===== src/rtl/psi_section_parser.sv =====
// psi_section_parser
//   Watches a byte-wide MPEG-TS stream, follows PID 0 (PAT) and the PMT PID
//   announced by the last good PAT, and parses single-packet PSI sections.
//   A section is accepted only when its CRC-32/MPEG-2 residue is zero. The
//   PMT PID (from a PAT) and PCR PID (from a PMT) are then published with
//   one-cycle valid strobes.
// Ports
//   CLK, RST           clock, asynchronous active-low reset
//   DATA_IN/ENA_IN     TS byte and its qualifier
//   PSYNC              first byte of a packet (qualified by ENA_IN)
//   PMT_PID_OUT        PMT PID from the last good PAT
//   PCR_PID_OUT        PCR PID from the last good PMT
//   PAT_VALID/PMT_VALID good section committed (1-cycle pulse)
//   CRC_ERR            PAT/PMT section failed CRC (1-cycle pulse)
//   CC_ERR             continuity counter discontinuity (1-cycle pulse)
//   state_mon          parser state: IDLE=0 HEADER=1 POINTER=2 SECTION=3 SKIP=4
module psi_section_parser (
  input  logic        CLK,
  input  logic        RST,
  input  logic [7:0]  DATA_IN,
  input  logic        ENA_IN,
  input  logic        PSYNC,
  output logic [12:0] PMT_PID_OUT,
  output logic [12:0] PCR_PID_OUT,
  output logic        PAT_VALID,
  output logic        PMT_VALID,
  output logic        CRC_ERR,
  output logic        CC_ERR,
  output logic [2:0]  state_mon
);

  typedef enum logic [2:0] {
    S_IDLE    = 3'd0,
    S_HEADER  = 3'd1,
    S_POINTER = 3'd2,
    S_SECTION = 3'd3,
    S_SKIP    = 3'd4
  } state_t;

  state_t          state_q, state_d;
  logic [1:0]      hidx_q;
  logic [12:0]     pid_q;
  logic            pusi_q;
  logic            tbl_pmt_q;
  logic            ptr_seen_q;
  logic [7:0]      ptr_rem_q;
  logic [7:0]      k_q;
  logic [11:0]     sec_len_q;
  logic [31:0]     crc_q;
  logic [12:0]     cand_q;
  logic            pmt_known_q;
  logic [1:0]      cc_valid_q;   // [0] PAT, [1] PMT
  logic [1:0][3:0] last_cc_q;

  logic        is_pat, is_pmt, tsel, hdr_go, sec_abort, sec_last;
  logic [11:0] len_now;
  logic [31:0] crc_nxt;

  // CRC-32/MPEG-2, one byte MSB first
  function automatic logic [31:0] crc_byte(input logic [31:0] c, input logic [7:0] d);
    logic [31:0] r;
    r = c;
    for (int i = 7; i >= 0; i--)
      r = (r[31] ^ d[i]) ? ({r[30:0], 1'b0} ^ 32'h04C11DB7) : {r[30:0], 1'b0};
    return r;
  endfunction

  assign is_pat  = (pid_q == 13'h0000);
  assign is_pmt  = pmt_known_q && !is_pat && (pid_q == PMT_PID_OUT) && (pid_q != 13'h1FFF);
  assign tsel    = !is_pat;
  // evaluated on header byte 3: AFC lives in DATA_IN[5:4] of that byte
  assign hdr_go  = (is_pat || is_pmt) && pusi_q && (DATA_IN[5:4] == 2'b01);
  assign len_now = {sec_len_q[11:8], DATA_IN};
  assign sec_abort = ((k_q == 8'd0) && (DATA_IN != (tbl_pmt_q ? 8'h02 : 8'h00))) ||
                     ((k_q == 8'd2) && ((len_now < 12'd13) || (len_now > 12'd166)));
  // sec_len_q is only complete once k has passed 2
  assign sec_last = (k_q > 8'd2) && ({4'd0, k_q} == (sec_len_q + 12'd2));
  assign crc_nxt  = crc_byte((k_q == 8'd0) ? 32'hFFFFFFFF : crc_q, DATA_IN);

  assign state_mon = state_q;

  always_ff @(posedge CLK or negedge RST) begin
    if (!RST) state_q <= S_IDLE;
    else      state_q <= state_d;
  end

  always_comb begin
    state_d = state_q;
    if (ENA_IN) begin
      if (PSYNC) state_d = (DATA_IN == 8'h47) ? S_HEADER : S_IDLE;
      else begin
        case (state_q)
          S_HEADER:  if (hidx_q == 2'd3) state_d = hdr_go ? S_POINTER : S_SKIP;
          S_POINTER: begin
            if (!ptr_seen_q) begin
              if (DATA_IN >= 8'd170)     state_d = S_SKIP;
              else if (DATA_IN == 8'd0)  state_d = S_SECTION;
            end else if (ptr_rem_q == 8'd1) state_d = S_SECTION;
          end
          S_SECTION: if (sec_abort || sec_last) state_d = S_SKIP;
          default: ;
        endcase
      end
    end
  end

  always_ff @(posedge CLK or negedge RST) begin
    if (!RST) begin
      hidx_q      <= 2'd0;
      pid_q       <= 13'h0;
      pusi_q      <= 1'b0;
      tbl_pmt_q   <= 1'b0;
      ptr_seen_q  <= 1'b0;
      ptr_rem_q   <= 8'd0;
      k_q         <= 8'd0;
      sec_len_q   <= 12'd0;
      crc_q       <= 32'hFFFFFFFF;
      cand_q      <= 13'h0;
      pmt_known_q <= 1'b0;
      cc_valid_q  <= 2'b00;
      last_cc_q   <= '0;
      PMT_PID_OUT <= 13'h0;
      PCR_PID_OUT <= 13'h0;
      PAT_VALID   <= 1'b0;
      PMT_VALID   <= 1'b0;
      CRC_ERR     <= 1'b0;
      CC_ERR      <= 1'b0;
    end else begin
      PAT_VALID <= 1'b0;
      PMT_VALID <= 1'b0;
      CRC_ERR   <= 1'b0;
      CC_ERR    <= 1'b0;
      if (ENA_IN) begin
        if (PSYNC) hidx_q <= 2'd1;
        else begin
          case (state_q)
            S_HEADER: begin
              hidx_q <= 2'(hidx_q + 2'd1);
              case (hidx_q)
                2'd1: begin
                  pusi_q      <= DATA_IN[6];
                  pid_q[12:8] <= DATA_IN[4:0];
                end
                2'd2: pid_q[7:0] <= DATA_IN;
                2'd3: begin
                  tbl_pmt_q  <= tsel;
                  ptr_seen_q <= 1'b0;
                  k_q        <= 8'd0;
                  // continuity is tracked even for packets skipped below
                  if (is_pat || is_pmt) begin
                    if (cc_valid_q[tsel] && (DATA_IN[3:0] != last_cc_q[tsel] + 4'd1))
                      CC_ERR <= 1'b1;
                    last_cc_q[tsel]  <= DATA_IN[3:0];
                    cc_valid_q[tsel] <= 1'b1;
                  end
                end
                default: ;
              endcase
            end
            S_POINTER: begin
              if (!ptr_seen_q) begin
                ptr_seen_q <= 1'b1;
                ptr_rem_q  <= DATA_IN;
              end else ptr_rem_q <= ptr_rem_q - 8'd1;
            end
            S_SECTION: begin
              k_q   <= k_q + 8'd1;
              crc_q <= crc_nxt;
              if (k_q == 8'd1) sec_len_q[11:8] <= DATA_IN[3:0];
              if (k_q == 8'd2) sec_len_q[7:0]  <= DATA_IN;
              if (k_q == (tbl_pmt_q ? 8'd8 : 8'd10)) cand_q[12:8] <= DATA_IN[4:0];
              if (k_q == (tbl_pmt_q ? 8'd9 : 8'd11)) cand_q[7:0]  <= DATA_IN;
              // residue over data plus CRC bytes is zero for a good section
              if (sec_last) begin
                if (crc_nxt == 32'h0) begin
                  if (!tbl_pmt_q) begin
                    PAT_VALID   <= 1'b1;
                    PMT_PID_OUT <= cand_q;
                    pmt_known_q <= 1'b1;
                    // a moved PMT restarts its continuity tracking
                    if (cand_q != PMT_PID_OUT) cc_valid_q[1] <= 1'b0;
                  end else begin
                    PMT_VALID   <= 1'b1;
                    PCR_PID_OUT <= cand_q;
                  end
                end else CRC_ERR <= 1'b1;
              end
            end
            default: ;
          endcase
        end
      end
    end
  end

endmodule


===== config.mk =====
export PLATFORM = asap7
export DESIGN_NAME = psi_section_parser
export DESIGN_NICKNAME = d
export VERILOG_FILES = /design/src/rtl/psi_section_parser.sv
export SDC_FILE = /design/constraint.sdc
export NUM_CORES = 1
export LEC_CHECK = 0
export BUFFER_PORTS_ARGS = -buffer_cell BUFx3_ASAP7_75t_R
export CAP_MARGIN = 0
export CORE_MARGIN = 2.5
export CORE_UTILIZATION = 41
export CORNER = BC
export CTS_CLUSTER_DIAMETER = 15
export DETAILED_ROUTE_END_ITERATION = 8
export SYNTH_ARGS = -nofsm -noshare
export SYNTH_HDL_FRONTEND = slang
export SYNTH_SLANG_ARGS = --single-unit

===== constraint.sdc =====
# times in ps, capacitances in fF
create_clock -name CLK -period 590 [get_ports CLK]
set_input_delay 59 -clock CLK [delete_from_list [all_inputs] [get_ports CLK]]
set_output_delay 59 -clock CLK [all_outputs]
set_load 0.5 [all_outputs]

==> impl_metrics.ini <==
[power]
power_frac_comb = 0.519
leakagePower_nw = 95.1
p_sw_mw = 0.594
seq_power_share = 0.254
sw_frac_of_total = 0.382
p_int_mw = 0.960
clockPowerShare = 0.228
peakVddDrop_v = 0.00364
power_density_nw_per_um2 = 10000

[critical_path]
worstPathRequired_ps = 637
crit_fanout = 30
crit_type = flip-flop to flip-flop
critPathLaunch = k_q[0]
cp_cell_sequence = AND4x1 > NAND2x2 > BUFx3 > AND2x2 > OR4x1 > AOI22x1 > AND5x1 > AND5x1 > AND4x1 > OA21x2
regToRegStartpoint = k_q[0]
cp.arrival_ps = 495
cp_slowest_cell = AND4x1
end_kind = flip-flop
cp_slowest_stage_delay_ps = 75
start_kind = flip-flop
cp_top_family = simple AND/OR/NAND/NOR gates
timing.critical_path.buf_inv = 1

[yosys]
ys_seq_area_frac = 0.362
synth-async-reset-ratio = 1.00
synth.avg_cell_area_sq_um = 0.142
netlist_area_sq_um = 141
synth-seq-cells = 135
ys_types = 43
ys.flop_type = DFFASRHQNx1
synthCells = 994
ys_warn_count = 1

[layout]
fin_util = 0.455
fin_nets = 1142
drive_above_1_share = 0.327
n_antenna_cell = 0
num-fill-cells = 1766
syn2layout_area_growth_pct = 9.49

[detailed_routing]
m4RoutedLength_um = 230
firstDrtPassIters = 4
vias_per_cell = 7.55
routedLengthm2_mm = 1.35
wl_per_cell_um = 2.48
wl_m3_mm = 1.54
vias = 9644
topRoutingLayerUsed = M5
antenna_left = 0
drc = 0
first_iter_violations = 224
drt-total-wl_mm = 3.18

[floorplan]
fp.coreArea_sq_um = 340
initial_core_util = 0.415
dieArea_sq_um = 555
die_y_um = 23.6
die_w_um = 23.6
core.rowCount = 68
ioPinCount = 45

[sta]
slew_violations = 0
timing.final.crit_period_ps = 448
fin_setup_tns_ps = 0
fmax_ghz = 2.23
setup_slack_ps = 142
finalCritPeriodShare = 0.760
hold_viol = 0
hold_slack_ps = 5.68
relSlewSlack = 0.280
setup_viol = 0
clock_skew_ps = 4.44
rsz0062_at_grt = no
worst_slew_pin_slew_ps = 230

[clock_tree]
numCtsBuffers = 17
hold_buffers = 0
h-tree-depth = 4
cts_tree = built
cts_root_buf = BUFx4
clockBufferDepth = 2
insertion_delay_ps = 64
clkSlewWorstSetupHoldPaths_ps = 14
postCtsSetupBuffers = 0
cts.sinks = 135
cts_resized = 0

[global_route]
grt_pass1_wl_mm = 4.83
grt_usage = 0.0683
overflow = 0
grt_start_max_net_pins = 80
grt_pass1_vias = 8434

[run]
cap_violations = 0

[place]
hpwlAfterDp_mm = 2.28
io_buffer_count = 44
post-place-ws_ps = 155
gp_congestion = 0.563

[worst_hold_path]
hp-class = primary input to asynchronous set/reset pin

[status]
status = complete, no violations
## placed cells by master (no fill, tap or decap), types with 6 or more instances in the layout
cell type	Yosys	routed
AND2x2	35	35
AND3x1	38	38
AND4x1	22	22
AND5x1	7	7
AO21x1	79	79
AOI21x1	27	27
AOI22x1	6	6
BUFx10	0	16
BUFx3	3	46
DFFASRHQNx1	135	135
INVx1	88	88
INVx3	0	6
NAND2x1	58	58
NAND3x1	7	7
NOR2x1	53	53
NOR3x1	11	11
OA211x2	8	8
OA21x2	82	82
OAI21x1	9	9
OR2x2	8	8
OR3x1	24	24
OR4x1	20	20
OR5x1	33	33
TIEHIx1	1	135
XNOR2x2	108	108
XOR2x2	40	40
## kinds of logic (layout without fill, tap and decap cells)
kind of cell	Yosys count	count (layout)	share of synthesized area
DFF	135	135	0.362
and+or+nand+nor	319	319	0.220
buffers and inverters	152	166	0.0662
xor gates and xnor gates	149	149	0.169
other	1	135	0.000310
AOI/OAI and AO/OA	238	238	0.182
## final cells by class
| type | instances | area, sq um | area share |
|---|---|---|---|
| Multi-Input combinational cell | 706 | 80.7 | 0.522 |
| Tap cell | 136 | 3.97 | 0.0256 |
| Clock inverter | 10 | 0.831 | 0.00537 |
| Sequential cell | 135 | 51.2 | 0.331 |
| Inverter | 88 | 3.85 | 0.0249 |
| Timing Repair Buffer | 47 | 4.17 | 0.0270 |
| Clock buffer | 21 | 4.08 | 0.0264 |
| Tie cell | 135 | 5.90 | 0.0382 |
## power groups by stage
stage / Combinational (mW) / Clock [mW] / Sequential (mW)
5_1_grt: 0.835 / 0.371 / 0.398
3_3_place_gp: 0.799 / 0 / 0.400
4_1_cts: 0.804 / 0.358 / 0.394
2_1_floorplan: 0.768 / 0 / 0.376
6_report: 0.806 / 0.354 / 0.394
3_5_place_dp: 0.802 / 0 / 0.400
## sequential cells by signal, indices dropped and copies added, names as in the netlist
name and cells:
CC_ERR 1, CRC_ERR 1, PAT_VALID 1, PCR_PID_OUT 13
PMT_PID_OUT 13, PMT_VALID 1, cand_q 13, cc_valid_q 2
crc_q 32, hidx_q 2, k_q 8, last_cc_q 8
pid_q 13, pmt_known_q 1, ptr_rem_q 8, ptr_seen_q 1
pusi_q 1, sec_len_q 12, state_mon 3, tbl_pmt_q 1
## cells in the mapped netlist (9+ instances only)
cell type	count	share of area
BUFx2	53	0.027
AND4x1	22	0.016
NOR3x1	11	0.012
XNOR2x2	108	0.12
NAND2x1	58	0.036
DFFASRHQNx1	135	0.36
OAI21x1	9	0.0074
NOR2x1	53	0.033
OR5x1	33	0.027
INVx1	88	0.027
AOI21x1	27	0.022
AND2x2	35	0.022
XOR2x2	40	0.045
OR4x1	20	0.014
OA21x2	82	0.059
AND3x1	38	0.024
OR3x1	24	0.015
AO21x1	79	0.049
## metrics by stage
step,cells,power (mW),instance area (sq um)
6_report,1278,1.55,155
5_1_grt,1278,1.60,155
4_1_cts,1278,1.56,155
3_5_place_dp,1247,1.20,150
3_3_place_gp,1247,1.20,150
2_1_floorplan,1128,1.14,147
## metal layers
| layer | global-route usage | up-vias |
|---|---|---|
| M1 | - | 3550 |
| M4 | 0.0143 | 38 |
| M6 | 0 | 0 |
| M5 | 0.0154 | 0 |
| M7 | 0 | - |
| M3 | 0.135 | 483 |
| M2 | 0.167 | 5573 |
## path summary, 6_finish.rpt
check                                  to  slack, ps  cells after the start
max reg2reg                PMT_PID_OUT[7]        142                     10
min                        PMT_PID_OUT[7]          6                      1
min reg2reg                 cc_valid_q[0]         40                      1
min in group CLK                hidx_q[0]         11                      3
max                        PMT_PID_OUT[7]        142                     10
max in group asynchronous       crc_q[29]        456                      2
## worst reg2reg max path, delay by kind of cell (launching register included)
family / cells / stage delay [ps]
AOI/OAI and AO/OA: 2 / 48
buffers and inverters: 1 / 35
DFF: 1 / 65
and+or+nand+nor: 7 / 285
Note: power is estimated with default switching activity, not from simulation.
